`src/rtl/vga_fb_arbiter.sv`:
```
// vga_fb_arbiter: shares a single-port pixel framebuffer between display
// scan-out (absolute priority during the active area) and a pixel writer
// whose requests are buffered in a small FIFO and drained on blanking cycles.
// Optional build macro VGA_FB_STALL_STAT_EN adds the stall_count output.
module vga_fb_arbiter #(
  parameter int H_SIZE     = 800,
  parameter int V_SIZE     = 600,
  parameter int ADDR_W     = 19,
  parameter int FIFO_DEPTH = 4
) (
  input  logic              clk,
  input  logic              reset,
  input  logic [10:0]       h_count,
  input  logic [9:0]        v_count,
  input  logic              wr_valid,
  output logic              wr_ready,
  input  logic [ADDR_W-1:0] wr_addr,
  input  logic [2:0]        wr_data,
  output logic              mem_en,
  output logic              mem_we,
  output logic [ADDR_W-1:0] mem_addr,
  output logic [2:0]        mem_wdata,
  input  logic [2:0]        mem_rdata,
  output logic [2:0]        rgb
`ifdef VGA_FB_STALL_STAT_EN
  ,
  output logic [15:0]       stall_count
`endif
);

  localparam int                PTR_W    = $clog2(FIFO_DEPTH);
  localparam logic [10:0]       H_LIM    = 11'(H_SIZE);
  localparam logic [9:0]        V_LIM    = 10'(V_SIZE);
  localparam logic [ADDR_W-1:0] LAST_PIX = ADDR_W'(H_SIZE * V_SIZE - 1);
  localparam logic [PTR_W:0]    CNT_FULL = (PTR_W + 1)'(FIFO_DEPTH);
  localparam logic [PTR_W:0]    CNT_ONE  = (PTR_W + 1)'(1);
  localparam logic [PTR_W-1:0]  PTR_ONE  = PTR_W'(1);

  typedef enum logic [1:0] {
    GR_IDLE  = 2'd0,
    GR_SCAN  = 2'd1,
    GR_WRITE = 2'd2
  } grant_t;

  grant_t            w_grant;
  logic              w_active;
  logic              w_push;
  logic              w_pop;
  logic [ADDR_W-1:0] r_pix_addr;
  logic              r_rd_v;
  logic [2:0]        r_rgb;
  logic [PTR_W:0]    r_count;
  logic [PTR_W-1:0]  r_wr_ptr;
  logic [PTR_W-1:0]  r_rd_ptr;
  logic [ADDR_W-1:0] r_fifo_addr [FIFO_DEPTH];
  logic [2:0]        r_fifo_data [FIFO_DEPTH];

  assign w_active = (h_count < H_LIM) && (v_count < V_LIM);
  assign wr_ready = (r_count != CNT_FULL);
  assign w_push   = wr_valid && wr_ready;
  assign w_pop    = (w_grant == GR_WRITE);
  assign rgb      = r_rgb;

  // Per-cycle grant and memory port drive; everything idles while in reset.
  always_comb begin
    w_grant   = GR_IDLE;
    mem_en    = 1'b0;
    mem_we    = 1'b0;
    mem_addr  = '0;
    mem_wdata = '0;
    if (!reset) begin
      if (w_active) begin
        w_grant = GR_SCAN;
      end else if (r_count != '0) begin
        w_grant = GR_WRITE;
      end
    end
    case (w_grant)
      GR_SCAN: begin
        mem_en   = 1'b1;
        mem_addr = r_pix_addr;
      end
      GR_WRITE: begin
        mem_en    = 1'b1;
        mem_we    = 1'b1;
        mem_addr  = r_fifo_addr[r_rd_ptr];
        mem_wdata = r_fifo_data[r_rd_ptr];
      end
      default: begin
        mem_en = 1'b0;
      end
    endcase
  end

  // Scan address: advances on active cycles, restarts at every vertical blank.
  always_ff @(posedge clk or posedge reset) begin
    if (reset) begin
      r_pix_addr <= '0;
    end else if (v_count >= V_LIM) begin
      r_pix_addr <= '0;
    end else if (w_active) begin
      r_pix_addr <= (r_pix_addr == LAST_PIX) ? '0 : r_pix_addr + ADDR_W'(1);
    end
  end

  // Two-stage read pipeline: issue -> RAM output -> rgb register.
  always_ff @(posedge clk or posedge reset) begin
    if (reset) begin
      r_rd_v <= 1'b0;
      r_rgb  <= '0;
    end else begin
      r_rd_v <= (w_grant == GR_SCAN);
      r_rgb  <= r_rd_v ? mem_rdata : 3'b000;
    end
  end

  // FIFO occupancy and pointers; reset discards anything queued.
  always_ff @(posedge clk or posedge reset) begin
    if (reset) begin
      r_count  <= '0;
      r_wr_ptr <= '0;
      r_rd_ptr <= '0;
    end else begin
      if (w_push) r_wr_ptr <= r_wr_ptr + PTR_ONE;
      if (w_pop)  r_rd_ptr <= r_rd_ptr + PTR_ONE;
      case ({w_push, w_pop})
        2'b10:   r_count <= r_count + CNT_ONE;
        2'b01:   r_count <= r_count - CNT_ONE;
        default: r_count <= r_count;
      endcase
    end
  end

  // FIFO storage; contents are only meaningful below the occupancy count.
  always_ff @(posedge clk) begin
    if (w_push) begin
      r_fifo_addr[r_wr_ptr] <= wr_addr;
      r_fifo_data[r_wr_ptr] <= wr_data;
    end
  end

`ifdef VGA_FB_STALL_STAT_EN
  logic [15:0] r_stall;
  assign stall_count = r_stall;

  // Saturating count of refused writer cycles, cleared once per frame.
  always_ff @(posedge clk or posedge reset) begin
    if (reset) begin
      r_stall <= '0;
    end else if ((v_count == V_LIM) && (h_count == '0)) begin
      r_stall <= '0;
    end else if (wr_valid && !wr_ready && (r_stall != '1)) begin
      r_stall <= r_stall + 16'd1;
    end
  end
`endif

endmodule

```
`config.mk`:
```
export PLATFORM = ihp-sg13g2
export DESIGN_NAME = vga_fb_arbiter
export DESIGN_NICKNAME = d
export VERILOG_FILES = /design/src/rtl/vga_fb_arbiter.sv
export SDC_FILE = /design/constraint.sdc
export NUM_CORES = 1
export LEC_CHECK = 0
export ABC_AREA = 1
export BUFFER_PORTS_ARGS = -buffer_cell sg13g2_buf_2
export CORE_ASPECT_RATIO = 0.7
export CORE_MARGIN = 24
export CORE_UTILIZATION = 45
export CTS_CLUSTER_DIAMETER = 50
export CTS_CLUSTER_SIZE = 5
export DETAILED_ROUTE_END_ITERATION = 8
export HOLD_SLACK_MARGIN = 0.03
export PLACE_DENSITY = 0.63
export SETUP_SLACK_MARGIN = 0.2
export SLEW_MARGIN = 20
export SYNTH_ARGS = -nofsm -noshare
export SYNTH_HDL_FRONTEND = slang
export SYNTH_SLANG_ARGS = --single-unit
export TNS_END_PERCENT = 50
```
`constraint.sdc`:
```
create_clock -name clk -period 2.5 [get_ports clk]
set_input_delay 0.125 -clock clk [delete_from_list [all_inputs] [get_ports clk]]
set_output_delay 0.125 -clock clk [all_outputs]
set_load 0.01 [all_outputs]
```
==> impl_results.md, run 1 <==
- Slew @ Worst Pin: between 300 and 400 ps
- Post-synth top area share: 55.24%
- N_diodes: 0
- GRT Overall Usage: 7.020%
- WP data required: about 2400 ps
- Final instance area: 13,810 sq um
- Boundary pin count: 77
- Antenna-violating nets left: 0
- Clock Root Buffer: buf_8
- Fin crit share: 73.84%
- Critical-path maximum fanout: 8
- Final HPWL DP: 15,830 um
- Max Freq: 541.7 MHz
- Starting density of the core: between 40% and 50%
- Cell with the most instances after synthesis: o21ai_1
- Failing checks: fanout limit
- H-tree depth: 5
- Placed cells: 869
- WHS Path Cells: 4
- Placed Instance Area: 11,800 sq um
- CTS max path bufs: 3
- First-pass GRT wire length: roughly 33,000 um
- Crit Path Class: in2out
- Num rows: 33
- Final setup TNS: 0 ps
- Largest vdd supply drop: 7971 uV
- Worst-skew pair later-pin latency: 360 ps
- Core area: about 23,000 sq um
- Port-buffer cells: 68
- WL Metal3: 9385 um
- Hold buffer count at cts: 28
- Reg2Reg Depth: 10
- Clk_skew: 5.302 ps
- Total Power: 8.039 mW
- Setup violators final: 0
- Initial DRC count: 262
- Final non-filler cell total: 956
- Final hold vios: 0
- Dominant cell type by area after synthesis: dfrbpq_1
- Area delta synth->final: 31.99%
- Die Ht: 175.6 um
- Place WS: between 700 and 800 ps
- Status: complete, but fails checks
- Worst Hold Launch: v_count[9]
- Mean post-synth cell area: 14.93 sq um
- Setup crit start kind: input port
- Total CTS buffers: 49
- Max Cap Viol: 0
- Setup repair after global routing missed its margin: no
- CTS Sinks: roughly 120
- Type of the most critical hold path: in2reg
- Via count: between 5,000 and 6,000
- Leak Pwr: around 650 nW
- Start point of the critical path: h_count[10]
- Metal4 WL: 519 um
- Slew headroom: 86.10%
- CTS tree: done
- Largest net degree at the start of global routing: 17
- Netlist cell types: 27
- Ys flop type: dfrbpq_1
- Final WS setup: 653.9 ps
- Crit path time final: 1846 ps
- Final net count: 997
- CP Capture Type: primary output
- Worst EP arrival: 1720 ps
- Max-fanout violation count: 1
- Slew Limit Fails: 0
- Fill cells: 1,187
- CTS clock-pin slew for the worst setup and hold paths: approximately 20 ps
- Drt drc: 0
- DRT Metal2 WL: about 11,000 um
- Flop-to-flop setup slack: between 800 and 900 ps
- Top cells by count, synth: o21ai_1, nand2_1, dfrbpq_1
- Grt ovf: 0
- RR Endpoint: r_pix_addr[17]$_DFFE_PP0P_
- Netlist Area Pre-Place: 10,470 sq um
- DR pass1 iterations: 4
- Die area: 40,430 sq um
- FF-to-FF Start: r_pix_addr[0]$_DFFE_PP0P_
- Ys Warns: 1
- Gpl congestion: 0.5018
- WL final: 21,070 um
- Vias per cell: 5.399
- Vias in the first global route: 5,239
- Post_cts resized: 0
- Wire length per cell: 22.04 um
- Post-CTS Setup Inserts: 0
- Initial antenna violation count: 0
- Top cells by area, synth: dfrbpq_1, o21ai_1, nand2_1
- Die Span X: 230.3 um
- Seq/Total Area, Yosys: 55.24%
- Register bit total from synthesis: 118
- Layout cell share with drive strength beyond 1: 13.39%
- Pwr dens: 582.0 nW/um^2
- Critical Path Sink: mem_addr[2]
- Tap cell count: 0
- Post-Synthesis Cells: 701
through the flow:
stage / hold WS [ps] / utilization [%]
final: 116.6 / 60.87
after global routing: 116.3 / 60.87
after CTS: 101.2 / 60.87
after detailed placement: 262.4 / 51.99
after global placement: 259.8 / 51.99
after floorplan: 189.4 / -
critical path, cell delays in order:
cell and delay [ps]:
dlygate4sd3_1 360, buf_2 80, a21oi_2 180, nand2_1 220, nand3_1 110, inv_1 170, buf_1 210, o21ai_1 90
o21ai_1 80, buf_2 100
registers in the layout, indices dropped and copies added (netlist names):
signal	flops
r_wr_ptr	2
r_count	3
r_rd_ptr	2
r_fifo_data	12
r_rd_v	1
r_fifo_addr	76
r_pix_addr	19
rgb	3
worst min-delay path by stage:
stage | to
floorplan | r_rd_v$_DFF_PP0_
global placement | rgb[0]$_DFF_PP0_
detailed placement | r_rd_v$_DFF_PP0_
CTS | r_pix_addr[7]$_DFFE_PP0P_
global route | r_pix_addr[7]$_DFFE_PP0P_
finish | r_pix_addr[15]$_DFFE_PP0P_
kinds of logic (layout without fill, tap and decap cells):
family,count (synthesis),in the layout,share of synthesized area (%)
other cells,1,88,0.06935
xor+xnor,6,6,0.8322
simple gates,188,188,14.30
flops,118,118,55.24
compound gates,236,236,20.61
buf+inv,151,319,8.773
mux,1,1,0.1734
metal layers:
layer	part of all wire, %	track usage [%]	up-vias
Metal1	-	-	2789
Metal2	53	16.91	2280
Metal3	45	11.67	90
Metal4	2.5	0	2
Metal5	0.033	0	-
cell type report:
type | count | area (sq um) | share of cell area, %
Sequential cell | 118 | 5781 | 41.85
Timing Repair Buffer | 151 | 1482 | 10.73
Clock inverter | 10 | 54.43 | 0.3941
Tie cell | 88 | 638.7 | 4.624
Inverter | 109 | 593.3 | 4.295
Multi-Input combinational cell | 431 | 3759 | 27.22
Clock buffer | 49 | 1504 | 10.89
layout by cell type, fill, tap and decap left out, drive strengths merged, types with 2 or more instances in the layout:
master	n
nand3	20
inv	119
nor2	13
nand2	132
o21ai	182
nand2b	7
buf	172
nor2b	2
nor4	2
xnor2	5
dfrbpq	118
tiehi	88
a21oi	52
dlygate4sd3	28
nor3	5
a221oi	2
nand4	4
where the power goes:
group          internal (mW)  total, mW  switching [mW]
Clock                   1.90       2.64           0.735
Combinational          0.613       1.62            1.01
Sequential              3.53       3.78           0.253
Total                   6.04       8.04            1.99
Power figures use the tool's default switching activity.
==> run 2, diff against run 1 <==
--- a/config.mk
+++ b/config.mk
@@ -5,7 +5,7 @@
 export SDC_FILE = /design/constraint.sdc
 export NUM_CORES = 1
 export LEC_CHECK = 0
-export ABC_AREA = 1
+export ABC_AREA = 0
 export BUFFER_PORTS_ARGS = -buffer_cell sg13g2_buf_2
 export CORE_ASPECT_RATIO = 0.7
 export CORE_MARGIN = 24
==> constraint.sdc (replaced) <==
create_clock -name clk -period 1.8 [get_ports clk]
set_input_delay 0.09 -clock clk [delete_from_list [all_inputs] [get_ports clk]]
set_output_delay 0.09 -clock clk [all_outputs]
set_load 0.01 [all_outputs]
==> run 2 against run 1 <==
Effect of this change:
- the run still ends with fanout limit unresolved
- global-route usage down 0.45 points
- first-iteration DRC count down 38%
- critical path depth down 5
- critical path type is now reg2out
- clock power up 39%
- final cell count down 27%
- synthesized area down 0.61%
- via count down 22%
- routed wire length down 8.7%
- design area down 1.2%
- count of clock-buffer cells in the layout unchanged
- register-to-register slack worse by 510 ps
==> impl_results.md, run 2 <==
- Area delta synth->final: 31.15% (was 31.99%)
- Critical-path maximum fanout: 6 (was 8)
- N_diodes: 0 (unchanged)
- Compound-Gate Fraction of Synth Area: 4.475% (was 20.61%)
- Seq/Total Area, Yosys: 55.58% (was 55.24%)
- Worst EP arrival: 1440 ps (was 1720 ps)
- Crit path time final: 1530 ps
- Initial antenna violation count: 0 (unchanged)
- Via count: 4,037 (was 5,161)
- Failing checks: fanout limit (unchanged)
- Simple-Gate Fraction of Synth Area: 8.705% (was 14.30%)
- Max reg flops: 76 (unchanged)
- Pwr dens: 867.3 nW/um^2 (was 582.0 nW/um^2)
- Fill cells: 1,093 (was 1,187)
- Worst hold margin: 135.1 ps (was 116.6 ps)
- Final setup TNS: 0 ps (unchanged)
- Most frequent cells in the layout: dfrbpq_1, mux2_1, tiehi (was o21ai_1, nand2_1, inv_1)
- Largest family of logic cells by synthesized area: multiplexers (was compound AO/OA/AOI/OAI gates)
- Slew Limit Fails: 0 (unchanged)
- Setup violators final: 0 (unchanged)
- DR pass1 iterations: 4 (unchanged)
- Reg with most FFs: r_fifo_addr (unchanged)
- Largest vdd supply drop: 19,190 uV (was 7971 uV)
- Wire length per cell: 27.45 um (was 22.04 um)
- Slew @ Worst Pin: 375.1 ps (was 348.5 ps)
- CP Capture Type: primary output (unchanged)
- Layout cell share with drive strength beyond 1: 19.97% (was 13.39%)
- Top cells by count, synth: dfrbpq_1, mux2_1, inv_1 (was o21ai_1, nand2_1, dfrbpq_1)
- Xor-xnor portion of the synthesized cell area: 2.512% (was 0.8322%)
- Antenna-violating nets left: 0 (unchanged)
- Top cells by area, synth: dfrbpq_1, mux2_1, mux4_1 (was dfrbpq_1, o21ai_1, nand2_1)
- Initial DRC count: 162 (was 262)
- Ys Warns: 1 (unchanged)
- Fin crit share: 85.01%
- GRT Overall Usage: 6.570% (was 7.020%)
- Starting density of the core: 45.96% (was 46.12%)
- Ys flop type: dfrbpq_1 (unchanged)
- Crit Path Class: reg2out (was in2out)
- Clk_skew: 7.243 ps (was 5.302 ps)
- Die area: 40,250 sq um (was 40,430 sq um)
- Die Span X: 229.7 um (was 230.3 um)
- Num rows: 33 (unchanged)
- CTS max path bufs: 3 (unchanged)
- Max Cap Viol: 0 (unchanged)
- H-tree depth: 5 (unchanged)
- Port-buffer cells: 68 (unchanged)
- Boundary pin count: 77 (unchanged)
- WP data required: 1710 ps (was 2380 ps)
- Setup crit start kind: register (was input port)
- Core area: 22,630 sq um (was 22,690 sq um)
- Final hold vios: 0 (unchanged)
- First-pass GRT wire length: 30,260 um (was 32,990 um)
- CTS clock-pin slew for the worst setup and hold paths: 20 ps (about the same)
- Register bit total from synthesis: 118 (unchanged)
- Largest net degree at the start of global routing: 17 (unchanged)
- Die Ht: 175.2 um (was 175.6 um)
- CTS Sinks: 118 (unchanged)
- Netlist cell types: 36 (was 27)
- WHS Path Cells: 4 (unchanged)
- Top flop regs: r_fifo_addr (76), r_pix_addr (19), r_fifo_data (12) (unchanged)
- CTS tree: done (unchanged)
- Final HPWL DP: 14,110 um (was 15,830 um)
- WL final: 19,240 um (was 21,070 um)
- Drt drc: 0 (unchanged)
- Total CTS buffers: 49 (unchanged)
- Reg2Reg Depth: 6 (was 10)
- Post-layout util: 60.28% (was 60.87%)
- Final net count: 742 (was 997)
- Mux contribution to synthesized area: 23.41% (was 0.1734%)
- Gpl congestion: 0.4995 (was 0.5018)
- Vias per cell: 5.759 (was 5.399)
- Clock Root Buffer: buf_8 (unchanged)
- Leak Pwr: 674.4 nW (was 651.5 nW)
- Cell with the most instances after synthesis: dfrbpq_1 (was o21ai_1)
- Slew headroom: 85.04% (was 86.10%)
- Mean post-synth cell area: 22.86 sq um (was 14.93 sq um)
- Netlist Area Pre-Place: 10,400 sq um (was 10,470 sq um)
- Tap cell count: 0 (unchanged)
- Vias in the first global route: 4,480 (was 5,239)
- Post-Synthesis Cells: 455 (was 701)
- Post-synth top area share: 55.58% (was 55.24%)
- Setup repair after global routing missed its margin: yes (was no)
- Grt ovf: 0 (unchanged)
- Status: complete, but fails checks (unchanged)
- Max Freq: 653.5 MHz
- Worst-skew pair later-pin latency: 370 ps (was 360 ps)
- Dominant cell type by area after synthesis: dfrbpq_1 (unchanged)
- Type of the most critical hold path: in2reg (unchanged)
- Commonest non-fill, non-tap cell in the layout: dfrbpq_1 (was o21ai_1)
- Total Power: 11.83 mW (was 8.039 mW)
- Max-fanout violation count: 1 (unchanged)
## run 2: changes by cell type in the layout (fill, tap and decap cells not counted), moves of 22 or more
| cell | before | now |
|---|---|---|
| a21oi_1 | 51 | 9 |
| a22oi_1 | 0 | 22 |
| buf_1 | 53 | 30 |
| inv_1 | 119 | 39 |
| mux2_1 | 1 | 88 |
| mux4_1 | 0 | 22 |
| nand2_1 | 130 | 15 |
| o21ai_1 | 182 | 2 |
## run 2: where the power goes
part	internal, mW	switching (mW)
Combinational	1.64	1.03
Sequential	5.05	0.426
Clock	2.64	1.04
## run 2: final timing paths
path | startpoint | end | slack (ps)
min | h_count[10] | r_pix_addr[12]$_DFFE_PP0P_ | 140
max | r_rd_ptr[1]$_DFFE_PP0P_ | mem_addr[18] | 270
max reg2reg | r_pix_addr[2]$_DFFE_PP0P_ | r_pix_addr[16]$_DFFE_PP0P_ | 320
min reg2reg | r_rd_v$_DFF_PP0_ | rgb[0]$_DFF_PP0_ | 280
max in group asynchronous | reset | r_pix_addr[1]$_DFFE_PP0P_ | 820
min in group asynchronous | reset | r_pix_addr[18]$_DFFE_PP0P_ | 460
## run 2: layout make-up
type / instances / area (sq um) / share of cell area, %
repair buffers: 140 / 1435 / 10.52
clock buffers: 49 / 1504 / 11.03
multi-input cells: 267 / 4068 / 29.82
tie cells: 88 / 638.7 / 4.681
inverters: 29 / 157.9 / 1.157
flip-flops and latches: 118 / 5784 / 42.40
clock inverters: 10 / 54.43 / 0.3990
## run 2: metal layers
metal / wire, um / vias to the layer above / part of all wire [%] / global-route usage (%)
Metal1: - / 2141 / - / -
Metal2: 9992 / 1852 / 52 / 15.52
Metal3: 9045 / 44 / 47 / 11.16
Metal4: 206 / 0 / 1.1 / 0
Metal5: 0 / - / 0 / 0
## run 2: stage by stage
stage	worst slack, ps	cells	cell area, sq um
5_1_grt	158.2	701	13640
3_3_place_gp	404.0	608	11560
4_1_cts	214.7	696	13590
3_5_place_dp	355.9	608	11560
6_report	269.9	701	13640
2_1_floorplan	504.3	542	11030
## run 2: kinds of logic (layout without fill, tap and decap cells)
| family | after synthesis | count (layout) |
|---|---|---|
| muxes | 110 | 110 |
| and+or+nand+nor | 97 | 97 |
| buffers and inverters | 69 | 228 |
| AOI/OAI and AO/OA | 42 | 42 |
| other | 1 | 88 |
| xor gates and xnor gates | 18 | 18 |
| DFF | 118 | 118 |
## run 2: critical path: stages (launching register included)
cell and delay [ps]:
dfrbpq_1 300, buf_1 210, mux4_1 300, a22oi_1 130, inv_1 50, buf_2 90
## run 2: what timing repair did
action,4_1_cts,5_1_grt
hold buffers,28,0
gates resized for setup,1,7
pin swaps,1,0
setup buffers,1,5
setup endpoints to repair,22,23
hold endpoints to repair,95,0
==> run 3, diff against run 2 <==
--- a/config.mk
+++ b/config.mk
@@ -7,14 +7,16 @@
 export LEC_CHECK = 0
 export ABC_AREA = 0
 export BUFFER_PORTS_ARGS = -buffer_cell sg13g2_buf_2
+export CELL_PAD_IN_SITES_DETAIL_PLACEMENT = 0
+export CELL_PAD_IN_SITES_GLOBAL_PLACEMENT = 2
 export CORE_ASPECT_RATIO = 0.7
 export CORE_MARGIN = 24
-export CORE_UTILIZATION = 45
+export CORE_UTILIZATION = 42
 export CTS_CLUSTER_DIAMETER = 50
 export CTS_CLUSTER_SIZE = 5
 export DETAILED_ROUTE_END_ITERATION = 8
 export HOLD_SLACK_MARGIN = 0.03
-export PLACE_DENSITY = 0.63
+export PLACE_DENSITY = 0.79
 export SETUP_SLACK_MARGIN = 0.2
 export SLEW_MARGIN = 20
 export SYNTH_ARGS = -nofsm -noshare
==> run 3 against run 2 <==
Effect of this change:
- the flow still finishes with violations (fanout limit)
- power is 0.25% higher
- worst setup slack better by 56 ps
- routed wire length shrank 1.3%
- clock power hardly changed
- clock skew shrank 3.2 ps
- via count shrank 2.2%
- critical endpoint is now mem_addr[14]
==> impl_results.md, run 3 (synthesis results as in run 2) <==
- Wire length per cell: 27.25 um (was 27.45 um)
- First-pass GRT wire length: 29,680 um (was 30,260 um)
- N_diodes: 0 (unchanged)
- Vias per cell: 5.664 (was 5.759)
- Starting density of the core: 43.12% (was 45.96%)
- Setup violators final: 0 (unchanged)
- Drt drc: 0 (unchanged)
- Layout cell share with drive strength beyond 1: 19.51% (was 19.97%)
- Critical-path maximum fanout: 8 (was 6)
- H-tree depth: 5 (unchanged)
- Placed cells: 609 (was 608)
- Gpl congestion: 0.4916 (was 0.4995)
- Area delta synth->final: 31.26% (was 31.15%)
- Boundary pin count: 77 (unchanged)
- Total CTS buffers: 49 (unchanged)
- Antenna-violating nets left: 0 (unchanged)
- Via count: 3,948 (was 4,037)
- Final HPWL DP: 14,120 um (was 14,110 um)
- Pwr dens: 868.8 nW/um^2 (was 867.3 nW/um^2)
- Fin crit share: 81.90% (was 85.01%)
- WL final: 18,990 um (was 19,240 um)
- Reg with most FFs: r_fifo_addr (unchanged)
- Start point of the critical path: r_count[1]$_DFFE_PP0P_ (was r_rd_ptr[1]$_DFFE_PP0P_)
- Crit path time final: 1474 ps (was 1530 ps)
- Clk_skew: 4.018 ps (was 7.243 ps)
- CTS Sinks: 118 (unchanged)
- Num rows: 34 (was 33)
- Largest vdd supply drop: 10,930 uV (was 19,190 uV)
- Slew @ Worst Pin: 320.9 ps (was 375.1 ps)
- Final net count: 738 (was 742)
- Max reg flops: 76 (unchanged)
- Core area: 24,120 sq um (was 22,630 sq um)
- Worst Hold Launch: v_count[9] (was h_count[10])
- Setup repair after global routing missed its margin: no (was yes)
- Type of the most critical hold path: in2reg (unchanged)
- Initial antenna violation count: 0 (unchanged)
- FF-to-FF Start: r_pix_addr[2]$_DFFE_PP0P_ (unchanged)
- Die Span X: 236.1 um (was 229.7 um)
- CP Capture Type: primary output (unchanged)
- Max Cap Viol: 0 (unchanged)
- Max Freq: 678.4 MHz (was 653.5 MHz)
- Vias in the first global route: 4,355 (was 4,480)
- Die area: 42,420 sq um (was 40,250 sq um)
- Slew headroom: 87.20% (was 85.04%)
- Clock Root Buffer: buf_8 (unchanged)
- Top flop regs: r_fifo_addr (76), r_pix_addr (19), r_fifo_data (12) (unchanged)
- Setup crit start kind: register (unchanged)
- Slew Limit Fails: 0 (unchanged)
- Placed Instance Area: 11,630 sq um (was 11,560 sq um)
- Worst EP arrival: 1380 ps (was 1440 ps)
- Post-layout util: 56.60% (was 60.28%)
- Status: complete, but fails checks (unchanged)
- Commonest non-fill, non-tap cell in the layout: dfrbpq_1 (unchanged)
- Failing checks: fanout limit (unchanged)
- Final setup TNS: 0 ps (unchanged)
- Max-fanout violation count: 1 (unchanged)
- CTS max path bufs: 3 (unchanged)
- GRT Overall Usage: 6.121% (was 6.570%)
- Largest net degree at the start of global routing: 17 (unchanged)
- Die Ht: 179.7 um (was 175.2 um)
- WP data required: 1710 ps (about the same)
- Total Power: 11.86 mW (was 11.83 mW)
- Leak Pwr: 767.8 nW (was 674.4 nW)
- Worst-skew pair later-pin latency: 360 ps (was 370 ps)
- CTS tree: done (unchanged)
- Port-buffer cells: 68 (unchanged)
- Grt ovf: 0 (unchanged)
- CTS clock-pin slew for the worst setup and hold paths: 20 ps (about the same)
- Final hold vios: 0 (unchanged)
- Final non-filler cell total: 697 (was 701)
- DR pass1 iterations: 4 (unchanged)
- Crit Path Class: reg2out (unchanged)
- Final instance area: 13,650 sq um (was 13,640 sq um)
- Initial DRC count: 160 (was 162)
- Most frequent cells in the layout: dfrbpq_1, mux2_1, tiehi (unchanged)
- Tap cell count: 0 (unchanged)
## run 3: layout make-up
| cell class | instances | area [sq um] |
|---|---|---|
| fill | 1225 | 10470 |
| sequential | 118 | 5786 |
| multi-input combinational | 267 | 4068 |
| clock buffer | 49 | 1504 |
| timing repair buffer | 136 | 1444 |
| tie | 88 | 638.7 |
| inverter | 29 | 157.9 |
| clock inverter | 10 | 54.43 |
## run 3: per-stage QoR
stage / hold WS, ps / setup WS (ps)
after floorplan: 176.5 / 504.3
after global placement: 244.2 / 419.8
after detailed placement: 244.2 / 376.6
after CTS: 75.03 / 208.5
after global routing: 94.52 / 212.5
final: 85.66 / 325.9
## run 3: critical path, cell delays in order (launching register included)
cell and delay (ps):
dfrbpq_1 220, or3_1 120, nand4_1 120, o21ai_1 70, buf_2 120, buf_2 110
buf_8 80, a22oi_1 60, inv_1 40, buf_2 90
## run 3: timing repair
action                                  in CTS  in global routing
pin swaps                                    1                  0
setup buffers                                2                  0
endpoints found under the setup margin      22                 16
hold buffers                                27                  0
resized for setup                            1                  4
endpoints found under the hold margin       92                  0
## run 3: worst paths after layout
kind,to,slack [ps],cells after the start
hold / removal,r_pix_addr[4]$_DFFE_PP0P_,90,3
setup reg to reg,r_pix_addr[12]$_DFFE_PP0P_,410,6
setup / recovery,mem_addr[14],330,9
max in group asynchronous,r_pix_addr[0]$_DFFE_PP0P_,1230,4
hold reg to reg,rgb[0]$_DFF_PP0_,280,1
min in group asynchronous,r_pix_addr[9]$_DFFE_PP0P_,130,2
## run 3: power by group
group | switching (mW) | total, mW | internal (mW)
Clock | 1.02 | 3.66 | 2.64
Combinational | 1.03 | 2.72 | 1.69
Sequential | 0.428 | 5.48 | 5.05
Total | 2.48 | 11.9 | 9.38
## run 3: routing by layer
metal / wire length [um] / track usage [%] / up-vias
Metal1: - / - / 2134
Metal2: 10150 / 14.78 / 1786
Metal3: 8719 / 10.22 / 28
Metal4: 117 / 0 / 0
Metal5: 0 / 0 / -
